==> src/rtl/servisia_pkg.sv <==
// servisia_pkg: shared state encoding and port indices for the servisia SRAM arbiter.
package servisia_pkg;
    typedef enum logic [2:0] {ST_IDLE, ST_SETUP, ST_WRITE, ST_READ, ST_HOLD} sram_arb_state_e;
    localparam int PORT_CPU  = 0;
    localparam int PORT_LOAD = 1;
endpackage

==> src/rtl/servisia_rr_arb2.sv <==
// servisia_rr_arb2: two-way round-robin grant; a tie goes to the port not served last.
module servisia_rr_arb2
    import servisia_pkg::*;
(
    input  logic       i_clk,
    input  logic       i_rst,
    input  logic [1:0] i_valid,
    input  logic       i_upd,
    output logic       o_gnt
);
    logic r_last;
    assign o_gnt = &i_valid ? ~r_last : i_valid[PORT_LOAD];
    always_ff @(posedge i_clk) begin
        if (i_rst) r_last <= 1'b1;
        else if (i_upd) r_last <= o_gnt;
    end
endmodule

==> src/rtl/servisia_sram_arb.sv <==
// servisia_sram_arb: arbitrates two requesters onto one async SRAM and sequences
// registered CS_N/WE_N/OE_N strobes with setup, pulse and hold cycles.
module servisia_sram_arb
    import servisia_pkg::*;
#(
    parameter int ADDR_W    = 21,
    parameter int DATA_W    = 8,
    parameter int WE_CYCLES = 2,
    parameter int RD_CYCLES = 2
) (
    input  logic                   clk_i,
    input  logic                   rst_i,
    input  logic [1:0]             req_valid_i,
    output logic [1:0]             req_ready_o,
    input  logic [1:0]             req_we_i,
    input  logic [1:0][ADDR_W-1:0] req_addr_i,
    input  logic [1:0][DATA_W-1:0] req_wdata_i,
    output logic [1:0]             rsp_valid_o,
    output logic [DATA_W-1:0]      rsp_rdata_o,
    output logic                   sram_cs_n_o,
    output logic                   sram_we_n_o,
    output logic                   sram_oe_n_o,
    output logic [ADDR_W-1:0]      sram_addr_o,
    output logic [DATA_W-1:0]      sram_data_o,
    output logic                   sram_data_oe_o,
    input  logic [DATA_W-1:0]      sram_data_i
);
    localparam int CNT_MAX = WE_CYCLES > RD_CYCLES ? WE_CYCLES : RD_CYCLES;
    localparam int CW      = $clog2(CNT_MAX + 1);

    sram_arb_state_e   r_state, w_state_n;
    logic [CW-1:0]     r_cnt, w_cnt_n;
    logic              r_port, r_we, w_gnt, w_hs, w_we;
    logic              r_cs_n, r_we_n, r_oe_n, r_data_oe;
    logic [1:0]        w_ready, r_rsp_valid;
    logic [ADDR_W-1:0] r_addr;
    logic [DATA_W-1:0] r_wdata, r_rdata;

    servisia_rr_arb2 u_arb (
        .i_clk   (clk_i),
        .i_rst   (rst_i),
        .i_valid (req_valid_i),
        .i_upd   (w_hs),
        .o_gnt   (w_gnt)
    );

    assign w_ready = (r_state == ST_IDLE && !rst_i) ? {w_gnt, ~w_gnt} & req_valid_i : 2'b00;
    assign w_hs    = |w_ready;
    assign w_we    = w_hs ? req_we_i[w_gnt] : r_we;

    always_comb begin
        w_state_n = r_state;
        w_cnt_n   = r_cnt;
        case (r_state)
            ST_IDLE:  w_state_n = w_hs ? ST_SETUP : ST_IDLE;
            ST_SETUP: begin
                w_state_n = r_we ? ST_WRITE : ST_READ;
                w_cnt_n   = r_we ? CW'(WE_CYCLES - 1) : CW'(RD_CYCLES - 1);
            end
            ST_WRITE, ST_READ: begin
                w_state_n = r_cnt == '0 ? ST_HOLD : r_state;
                w_cnt_n   = r_cnt == '0 ? r_cnt : r_cnt - 1'b1;
            end
            default:  w_state_n = ST_IDLE;
        endcase
    end

    always_ff @(posedge clk_i) begin
        if (rst_i) begin
            r_state <= ST_IDLE;
            r_cnt   <= '0;
        end else begin
            r_state <= w_state_n;
            r_cnt   <= w_cnt_n;
        end
    end

    // Pad strobes are decoded from the next state so every pad sees a flop output.
    always_ff @(posedge clk_i) begin
        if (rst_i) begin
            r_cs_n      <= 1'b1;
            r_we_n      <= 1'b1;
            r_oe_n      <= 1'b1;
            r_data_oe   <= 1'b0;
            r_rsp_valid <= 2'b00;
            r_addr      <= '0;
            r_wdata     <= '0;
            r_rdata     <= '0;
            r_port      <= 1'b0;
            r_we        <= 1'b0;
        end else begin
            r_cs_n      <= w_state_n == ST_IDLE;
            r_we_n      <= w_state_n != ST_WRITE;
            r_oe_n      <= w_state_n != ST_READ;
            r_data_oe   <= w_state_n != ST_IDLE && w_we;
            r_rsp_valid <= (w_state_n == ST_HOLD && !r_we) ? {r_port, ~r_port} : 2'b00;
            if (w_hs) begin
                r_port  <= w_gnt;
                r_we    <= req_we_i[w_gnt];
                r_addr  <= req_addr_i[w_gnt];
                r_wdata <= req_wdata_i[w_gnt];
            end
            if (r_state == ST_READ && r_cnt == '0) r_rdata <= sram_data_i;
        end
    end

    assign req_ready_o    = w_ready;
    assign rsp_valid_o    = r_rsp_valid;
    assign rsp_rdata_o    = r_rdata;
    assign sram_cs_n_o    = r_cs_n;
    assign sram_we_n_o    = r_we_n;
    assign sram_oe_n_o    = r_oe_n;
    assign sram_addr_o    = r_addr;
    assign sram_data_o    = r_wdata;
    assign sram_data_oe_o = r_data_oe;
endmodule

==> config.mk <==
export PLATFORM = asap7
export DESIGN_NAME = servisia_sram_arb
export DESIGN_NICKNAME = d
export VERILOG_FILES = /design/src/rtl/servisia_pkg.sv /design/src/rtl/servisia_rr_arb2.sv /design/src/rtl/servisia_sram_arb.sv
export SDC_FILE = /design/constraint.sdc
export NUM_CORES = 1
export LEC_CHECK = 0
export BUFFER_PORTS_ARGS = -buffer_cell BUFx2_ASAP7_75t_R
export CAP_MARGIN = 30
export CORE_ASPECT_RATIO = 1.25
export CORE_MARGIN = 1
export CORE_UTILIZATION = 28
export CORNER = TC
export CTS_CLUSTER_SIZE = 8
export DETAILED_ROUTE_END_ITERATION = 10
export HOLD_SLACK_MARGIN = 6.0
export SYNTH_ARGS = -nofsm -noshare
export SYNTH_HDL_FRONTEND = slang
export SYNTH_SLANG_ARGS = --single-unit
export TNS_END_PERCENT = 30
==> constraint.sdc <==
# times in ps, capacitances in fF
create_clock -name clk_i -period 330 [get_ports clk_i]
set_input_delay 16.5 -clock clk_i [delete_from_list [all_inputs] [get_ports clk_i]]
set_output_delay 16.5 -clock clk_i [all_outputs]
set_load 10 [all_outputs]
==> key figures, run 1 <==
Layout
  – Commonest cells after routing, fill and taps aside: BUFx2 (197), DFFHQNx1 (51), INVx1 (49)
  – Ant diodes: 0
  – Most common cell after layout, fill and taps aside: BUFx2
  – Nets: about 550
  – Area Growth Syn to Fin: 45.5%
  – Share of layout cells above drive strength 1: 0.595

Critical path
  – Critical setup path kind: flip-flop to output pin
  – FF-to-FF End: sram_addr_o[1]
  – Crit-path slowest cell: DFFHQNx1
  – Worst reg2reg startpoint: r_state[2]
  – Endpoint class of the critical path: output pin
  – Largest fanout on the critical path: 29
  – Slowest stage delay, CP: 73 ps
  – R2r setup slk: 35 ps
  – WP data required: 314 ps
  – Critical Path Start Type: flip-flop
  – Data arrival, critical path: roughly 280 ps
  – R2R depth: 6
  – Sequence of cells on the critical path: OA21x2 -> AND2x2 -> BUFx2

Power and ir drop
  – Pwr/cell area: between 10000 and 15000 mW/mm^2
  – Pleak: 46.5 nW
  – Final Power: 578 uW
  – Peak supply drop: 3.55 mV

Route
  – DRT M2 WL: 329 um
  – Remaining antenna violation count after routing: 0
  – DRC violation count after routing: 0
  – M4 wire len: 91 um
  – Via Count: 3201
  – Routed length per placed instance: 1.57 um
  – Vias/cell: around 5.6
  – WL final: 900 um
  – M3 wire length: 425 um
  – TritonRoute pass-1 iters: 3
  – Initial DRC count: 70

Logic synthesis
  – #FFs+latches synth: ~50
  – Synth Area per Inst: 0.122 um^2
  – Yosys cell types: 20
  – Synth top area share: 0.414
  – Post-synthesis cell area: around 36 um^2
  – Top post-synthesis cells by area: DFFHQNx1 (41%), OA211x2 (14%), NAND2x1 (10%), AO21x1 (7.8%), AND2x2 (7.6%)
  – Syn Nets: between 300 and 400
  – Sequential fraction of the synthesis area: 0.414
  – Synth area leader: DFFHQNx1
  – Post-Synthesis Cells: about 290
  – Yosys warnings: 1

Placed design
  – Placer Congestion: 0.528
  – DP HPWL: 629 um
  – Port Buf Inserts: approximately 120

Global route
  – Largest net degree at the start of global routing: 41
  – GRT Overall Usage: 0.0641
  – Gr ovfl total: 0
  – Global-route wire length before repair: 1.49 mm
  – Vias in the first global route: 3344

CTS
  – Root buffer cell: BUFx4
  – Clock latency on the worst-skew pair: 58 ps
  – # H-tree levels: 2
  – Post-CTS Setup Bufs: 0
  – Longest Clk Path Bufs: 2
  – CTS tree: built
  – Clock tree sinks: 51
  – CTS buffer count: 5
  – Clk slew on worst S/H paths: 27 ps

Timing
  – RSZ-0062 raised after global routing: false
  – WHS: about 12 ps
  – Final setup vio count: 0
  – Worst-Margin Slew: 137 ps
  – Final Max Slew Viols: 0
  – Setup TNS: 0 ps
  – F_max: ~3400 MHz
  – Final Cycle Share: 0.898
  – Slew margin rel.: 0.572
  – Minimum clock period: 296 ps
  – Skew final: 2.54 ps
  – Final hold vios: 0

Floorplan
  – Die area: 178 um^2
  – I/O Pins: between 100 and 150
  – Chip width: 12.1 um
  – Chip height: 14.7 um
  – Core area: ~130 um^2
  – Site row count: 46
  – Initial core utilization: 0.286

Min path
  – Worst Hold Depth: 4
  – Hold path endpoint: r_port
  – Hold path start: req_valid_i[0]
  – Worst Hold Class: input port to flip-flop

Flow run
  – Max Cap Viol: 0

Status
  – Status: completed
==> repair_timing <==
item                                    4_1_cts  5_1_grt
gates resized for setup                       0        0
hold endpoints to repair                     46        0
hold buffers                                 80        0
endpoints found under the setup margin        0        0
==> layout make-up <==
cell class                 instances  area (um^2)
inverter                          49         2.14
timing repair buffer             201         14.8
clock buffer                       8        0.816
sequential                        51         14.9
fill                             644         73.2
tap                               92         2.68
multi-input combinational        173         16.9
==> cells in the mapped netlist <==
cell type	count
AND2x2	31
AND3x1	3
AND4x1	1
AO21x1	32
AOI21x1	4
BUFx2	12
BUFx3	4
BUFx6f	5
DFFHQNx1	51
INVx1	49
NAND2x1	42
NAND2x2	1
NOR2x1	2
NOR3x1	1
OA211x2	42
OA21x2	3
OA31x2	1
OAI21x1	3
OR3x1	4
OR4x1	3
==> cells by family (layout without fill, tap and decap cells) <==
kind of cell	Yosys count	in the layout	share of synthesized area
and+or+nand+nor	88	88	0.220
AOI/OAI and AO/OA	85	85	0.252
buffers and inverters	70	258	0.114
DFF	51	51	0.414
==> metal layers <==
metal | up-vias | part of all wire | track usage
M3 | 195 | 0.47 | 0.132
M5 | 0 | 0.060 | 0.0265
M1 | 1329 | - | -
M4 | 62 | 0.10 | 0.0254
M6 | 0 | 0 | 0
M7 | - | 0 | 0
M2 | 1615 | 0.37 | 0.128
==> critical path: cells and delay by family (launching register included) <==
family / cells / cell delay, ps
compound gates: 1 / 71
flops: 1 / 73
simple gates: 1 / 37
buf+inv: 1 / 39
==> worst max path at each step <==
| stage | slack [ps] | end | start |
|---|---|---|---|
| final | 34 | req_ready_o[1] | u_arb.r_last |
| after global routing | 19 | req_ready_o[1] | u_arb.r_last |
| after CTS | 27 | req_ready_o[1] | u_arb.r_last |
| after detailed placement | 57 | sram_oe_n_o | r_state[2] |
| after global placement | 60 | sram_oe_n_o | r_state[2] |
| after floorplan | 81 | rsp_rdata_o[6] | r_state[2] |
==> metrics by stage <==
| stage | instance area (um^2) | util | std cells | setup slack [ps] |
|---|---|---|---|---|
| after floorplan | 35.9 | - | 294 | 80.6 |
| after global placement | 45.6 | 0.363 | 486 | 60.0 |
| after detailed placement | 45.6 | 0.363 | 486 | 56.8 |
| after CTS | 52.2 | 0.416 | 574 | 27.1 |
| after global routing | 52.2 | 0.416 | 574 | 18.7 |
| final | 52.2 | 0.416 | 574 | 33.5 |
==> flip-flops by register name, summed over array words and instances, names as in the netlist, 2 cells and up <==
name / flops
rsp_valid_o: 2
sram_data_o: 8
r_state: 3
sram_addr_o: 21
r_cnt: 2
rsp_rdata_o: 8
==> power by group <==
group          leakage, nW  internal (mW)  total, mW  switching [mW]
Clock                0.938         0.0417     0.0997          0.0580
Sequential            11.4          0.218      0.235          0.0171
Combinational         34.2          0.102      0.243           0.140
Note: power is estimated with default switching activity, not from simulation.
==> inputs of run 2 (changes only) <==
--- a/config.mk
+++ b/config.mk
@@ -5,15 +5,17 @@
 export SDC_FILE = /design/constraint.sdc
 export NUM_CORES = 1
 export LEC_CHECK = 0
-export BUFFER_PORTS_ARGS = -buffer_cell BUFx2_ASAP7_75t_R
 export CAP_MARGIN = 30
 export CORE_ASPECT_RATIO = 1.25
 export CORE_MARGIN = 1
 export CORE_UTILIZATION = 28
 export CORNER = TC
+export CTS_CLUSTER_DIAMETER = 50
 export CTS_CLUSTER_SIZE = 8
 export DETAILED_ROUTE_END_ITERATION = 10
+export DONT_BUFFER_PORTS = 1
 export HOLD_SLACK_MARGIN = 6.0
+export REMOVE_ABC_BUFFERS = 1
 export SYNTH_ARGS = -nofsm -noshare
 export SYNTH_HDL_FRONTEND = slang
 export SYNTH_SLANG_ARGS = --single-unit
==> key figures, run 2 (synthesis gave the netlist of run 1 again) <==
Layout
  – Nets: 510
  – Fin util: 0.392
  – FF/Latch Area: 14.9 um^2
  – Ant diodes: 0
  – Share of layout cells above drive strength 1: 0.556
  – Max FFs per register: 21
  – Filler cells: 608
  – Commonest cells after routing, fill and taps aside: BUFx2 (151), DFFHQNx1 (51), INVx1 (49)
  – Area Growth Syn to Fin: 37.0%
  – Multi-input gate area: 16.9 um^2
  – Most common cell after layout, fill and taps aside: BUFx2

CTS
  – Clk slew on worst S/H paths: 31 ps
  – CTS resizes: 0
  – Hold buffers post-CTS: 103
  – Root buffer cell: BUFx4
  – # H-tree levels: 2
  – Post-CTS Setup Bufs: 0
  – Clock tree sinks: 51
  – Longest Clk Path Bufs: 2
  – Clock latency on the worst-skew pair: 60 ps
  – CTS tree: built
  – CTS buffer count: 5

Power and ir drop
  – Pleak: between 40 and 50 nW
  – Peak supply drop: between 3 and 4 mV
  – Pwr/cell area: 11500 mW/mm^2

Critical path
  – Slowest stage delay, CP: 75 ps
  – R2r setup slk: 37 ps
  – Critical path depth: 3
  – CP Launch Point: u_arb.r_last
  – Crit-path slowest cell: DFFHQNx1
  – WP data required: 314 ps
  – Cell family with most CP delay: flip-flops
  – Critical Path Start Type: flip-flop
  – Worst reg2reg startpoint: r_state[2]
  – FF-to-FF End: sram_addr_o[6]
  – Largest fanout on the critical path: 29
  – R2R depth: 6
  – Sequence of cells on the critical path: OA21x2 -> AND2x2 -> BUFx3
  – Setup crit end: req_ready_o[1]
  – Critical setup path kind: flip-flop to output pin
  – Data arrival, critical path: 280 ps
  – Endpoint class of the critical path: output pin
  – CP Buf/Inv Count: 1

Floorplan
  – Chip width: ~12 um
  – Die area: 178 um^2
  – I/O Pins: between 100 and 150
  – Initial core utilization: 0.286
  – Site row count: 46
  – Core area: 125 um^2
  – Chip height: 14.7 um

Global route
  – Largest net degree at the start of global routing: 41
  – Gr ovfl total: 0
  – Vias in the first global route: 2944
  – Global-route wire length before repair: 1.33 mm
  – GRT Overall Usage: 0.0581

Route
  – TritonRoute pass-1 iters: 4
  – Routed length per placed instance: between 1.5 and 2 um
  – DRC violation count after routing: 0
  – Via Count: 3155
  – WL final: 900 um
  – Vias/cell: about 5.9
  – DRT M2 WL: 316 um
  – Initial DRC count: 30
  – M3 wire length: 419 um
  – Remaining antenna violation count after routing: 0
  – M4 wire len: 96 um

Placed design
  – Placer Congestion: 0.543
  – Port Buf Inserts: 0
  – DP HPWL: about 570 um

Status
  – Status: completed

Timing
  – Final Cycle Share: 0.898
  – Final setup vio count: 0
  – WHS: 16.8 ps
  – Final Max Slew Viols: 0
  – Minimum clock period: 296 ps
  – Skew final: 4.26 ps
  – Worst-Margin Slew: 138 ps
  – RSZ-0062 raised after global routing: false
  – Slew margin rel.: 0.568
  – Final hold vios: 0
  – F_max: 3380 MHz

Min path
  – Worst Hold Class: input port to flip-flop

Flow run
  – Max Cap Viol: 0
==> run 2: through the flow <==
step / power, mW / cell area [um^2] / cells / setup WS, ps / TNS (ps)
global route: 0.585 / 49.2 / 531 / 22.0 / 0
finish: 0.566 / 49.2 / 531 / 33.8 / 0
CTS: 0.558 / 45.7 / 483 / 32.4 / 0
detailed placement: 0.426 / 37.3 / 372 / 58.7 / 0
global placement: 0.425 / 37.3 / 372 / 63.2 / 0
floorplan: 0.418 / 33.9 / 273 / -91.4 / -2794
==> run 2: where the power goes <==
| group | leakage, nW | switching (mW) | internal (mW) |
|---|---|---|---|
| Combinational | 31.2 | 0.137 | 0.0883 |
| Sequential | 11.4 | 0.0176 | 0.218 |
| Clock | 1.11 | 0.0618 | 0.0436 |
==> run 2: worst reg2reg max path: cells and delay by family (launching register included) <==
kind | cells | stage delay, ps
AOI/OAI and AO/OA | 2 | 90
buffers and inverters | 3 | 82
and+or+nand+nor | 1 | 47
DFF | 1 | 72
==> run 2: layer usage <==
layer  GRT usage  share of wire
M2         0.113           0.35
M3         0.111           0.47
M4        0.0312           0.11
M5        0.0311          0.073
M6             0              0
M7             0              0
==> run 2: how the worst min path moves through the flow <==
stage,startpoint,end,slack (ps),cells past startpoint
final,rst_i,r_cnt[1],17,5
after global routing,req_valid_i[1],r_we,14,3
after CTS,req_addr_i[36],sram_addr_o[15],-14,2
after detailed placement,rst_i,r_cnt[0],13,1
after global placement,rst_i,r_cnt[0],13,1
after floorplan,rst_i,r_cnt[0],11,1
==> run 2: cell type report <==
class	count	share of cell area
clock inverters	2	0.00356
repair buffers	158	0.237
clock buffers	6	0.0145
multi-input cells	173	0.344
flip-flops and latches	51	0.302
inverters	49	0.0436
well taps	92	0.0545
==> inputs of run 3 (changes only) <==
--- a/config.mk
+++ b/config.mk
@@ -5,6 +5,7 @@
 export SDC_FILE = /design/constraint.sdc
 export NUM_CORES = 1
 export LEC_CHECK = 0
+export ABC_AREA = 1
 export CAP_MARGIN = 30
 export CORE_ASPECT_RATIO = 1.25
 export CORE_MARGIN = 1
==> key figures, run 3 <==
Status
  – Status: completed

Route
  – Routed length per placed instance: 1.41 um
  – Remaining antenna violation count after routing: 0
  – WL final: 858 um
  – M3 wire length: approximately 400 um
  – Initial DRC count: 19
  – TritonRoute pass-1 iters: 2
  – Vias/cell: 5.30
  – M4 wire len: 93 um
  – DRC violation count after routing: 0
  – Via Count: 3223
  – DRT M2 WL: 280 um

Critical path
  – Critical setup path kind: flip-flop to output pin
  – Worst reg2reg startpoint: u_arb.r_last
  – Sequence of cells on the critical path: OAI21x1 -> BUFx3 -> NOR2x1 -> BUFx3
  – R2R depth: 9
  – Crit-path slowest cell: DFFHQNx1
  – Critical Path Start Type: flip-flop
  – Slowest stage delay, CP: 63 ps
  – Largest fanout on the critical path: 29
  – Endpoint class of the critical path: output pin
  – R2r setup slk: 47 ps
  – FF-to-FF End: sram_addr_o[20]
  – Critical Path Most Common Cell: BUFx3
  – WP data required: 314 ps
  – Data arrival, critical path: 286 ps

Layout
  – Max FFs per register: 21
  – FF/Latch Area: 14.9 um^2
  – Fin util: 0.390
  – Area Growth Syn to Fin: 36.4%
  – Ant diodes: 0
  – Most common cell after layout, fill and taps aside: BUFx2
  – Filler cells: 727
  – Commonest cells after routing, fill and taps aside: BUFx2 (162), NAND2x1 (95), INVx1 (79)
  – Nets: 581
  – Share of layout cells above drive strength 1: 0.384
  – Multi-input gate area: approximately 20 um^2
  – Final Non-Filler Cells: 608

Placed design
  – Port Buf Inserts: 0
  – Placer Congestion: 0.518
  – Worst slack, placed: roughly 80 ps
  – Placed Cells: 437
  – DP HPWL: between 500 and 600 um

Timing
  – Setup TNS: 0 ps
  – Final setup vio count: 0
  – Final Max Slew Viols: 0
  – Worst-Margin Slew: about 140 ps
  – Final hold vios: 0
  – WHS: 5.99 ps
  – Skew final: between 4 and 5 ps
  – Post-route setup slack: 27.5 ps
  – RSZ-0062 raised after global routing: false
  – Minimum clock period: a little over 300 ps
  – F_max: 3310 MHz
  – Slew margin rel.: 0.568
  – Final Cycle Share: 0.917

CTS
  – Clk slew on worst S/H paths: around 31 ps
  – Clock tree sinks: 51
  – # H-tree levels: 2
  – Root buffer cell: BUFx4
  – CTS buffer count: 5
  – Post-CTS Setup Bufs: 0
  – Longest Clk Path Bufs: 2
  – CTS tree: built
  – Clock latency on the worst-skew pair: 60 ps

Logic synthesis
  – Top post-synthesis cells by area: DFFHQNx1 (37%), NAND2x1 (21%), AOI21x1 (12%), OAI21x1 (9.3%), INVx1 (8.6%)
  – Post-synth ARST share: 0
  – #FFs+latches synth: ~50
  – Synth Area per Inst: approximately 0.11 um^2
  – Post-synthesis cell area: 40.2 um^2
  – Post-Synthesis Cells: 353
  – Synth Flop Type: DFFHQNx1
  – Yosys cell types: 19
  – Sequential fraction of the synthesis area: 0.370
  – Yosys warnings: 1
  – Synth area leader: DFFHQNx1
  – Commonest cells post-synth: NAND2x1 (95), INVx1 (79), DFFHQNx1 (51)
  – Synth top area share: 0.370
  – Top-count cell post-synth: NAND2x1

Global route
  – Largest net degree at the start of global routing: 44
  – Gr ovfl total: 0
  – Vias in the first global route: 3031
  – Global-route wire length before repair: 1.35 mm
  – GRT Overall Usage: 0.0526

Floorplan
  – Chip height: 15.4 um
  – Die area: 196 um^2
  – I/O Pins: ~120
  – Chip width: roughly 13 um
  – Site row count: 49
  – Core area: 141 um^2
  – Initial core utilization: 0.286

Min path
  – Hold path start: req_addr_i[9]
  – Worst Hold Depth: 6
  – Hold path endpoint: sram_addr_o[9]
  – Worst Hold Class: input port to flip-flop

Power and ir drop
  – Peak supply drop: 4.52 mV
  – Pwr/cell area: 9350 mW/mm^2
  – Pleak: 46.2 nW

Flow run
  – Max Cap Viol: 0
[run 3: kinds of logic (layout without fill, tap and decap cells)]
| kind of cell | after synthesis | after routing | synth area share |
|---|---|---|---|
| AO/OA/AOI/OAI | 84 | 84 | 0.240 |
| buffers and inverters | 101 | 258 | 0.130 |
| flip-flops | 51 | 51 | 0.370 |
| AND/OR/NAND/NOR | 117 | 117 | 0.260 |
[run 3: worst max-delay path by stage]
stage | from | end | slack (ps)
after global placement | r_state[2] | r_state[0] | 85
final | u_arb.r_last | req_ready_o[1] | 27
after floorplan | u_arb.r_last | sram_oe_n_o | -406
after detailed placement | r_state[2] | r_state[0] | 80
after CTS | u_arb.r_last | req_ready_o[1] | 22
after global routing | u_arb.r_last | req_ready_o[1] | 13
[run 3: timing repair]
item / 4_1_cts / 5_1_grt
endpoints found under the setup margin: 0 / 0
hold endpoints to repair: 51 / 18
hold buffers: 101 / 62
[run 3: routing by layer]
metal,GRT usage,vias to the layer above,share of wire
M1,-,1360,-
M2,0.0975,1604,0.33
M6,0,0,0
M7,0,-,0
M5,0.0316,2,0.093
M3,0.101,178,0.47
M4,0.0286,79,0.11
[run 3: stage by stage]
stage                     power [mW]  instance area, um^2
after floorplan                0.365                 38.5
after global placement         0.375                 42.0
after detailed placement       0.376                 42.0
after CTS                      0.502                 50.3
after global routing           0.531                 54.8
final                          0.513                 54.8
[run 3: cell type report]
| cell class | count | share of cell area |
|---|---|---|
| Multi-Input combinational cell | 201 | 0.366 |
| Sequential cell | 51 | 0.271 |
| Tap cell | 98 | 0.0521 |
| Timing Repair Buffer | 169 | 0.230 |
| Inverter | 81 | 0.0651 |
| Clock inverter | 2 | 0.00346 |
| Clock buffer | 6 | 0.0114 |
[run 3: power breakdown]
| group | leakage (nW) | switching, mW | internal, mW |
|---|---|---|---|
| registers | 11.3 | 0.00678 | 0.207 |
| clock network | 0.964 | 0.0629 | 0.0367 |
| logic | 34.0 | 0.130 | 0.0688 |
[run 3: critical path, delay by kind of cell, from the launching register on]
| family | cells | cell delay, ps |
|---|---|---|
| simple gates | 1 | 37 |
| compound gates | 1 | 28 |
| flops | 1 | 63 |
| buf+inv | 2 | 95 |
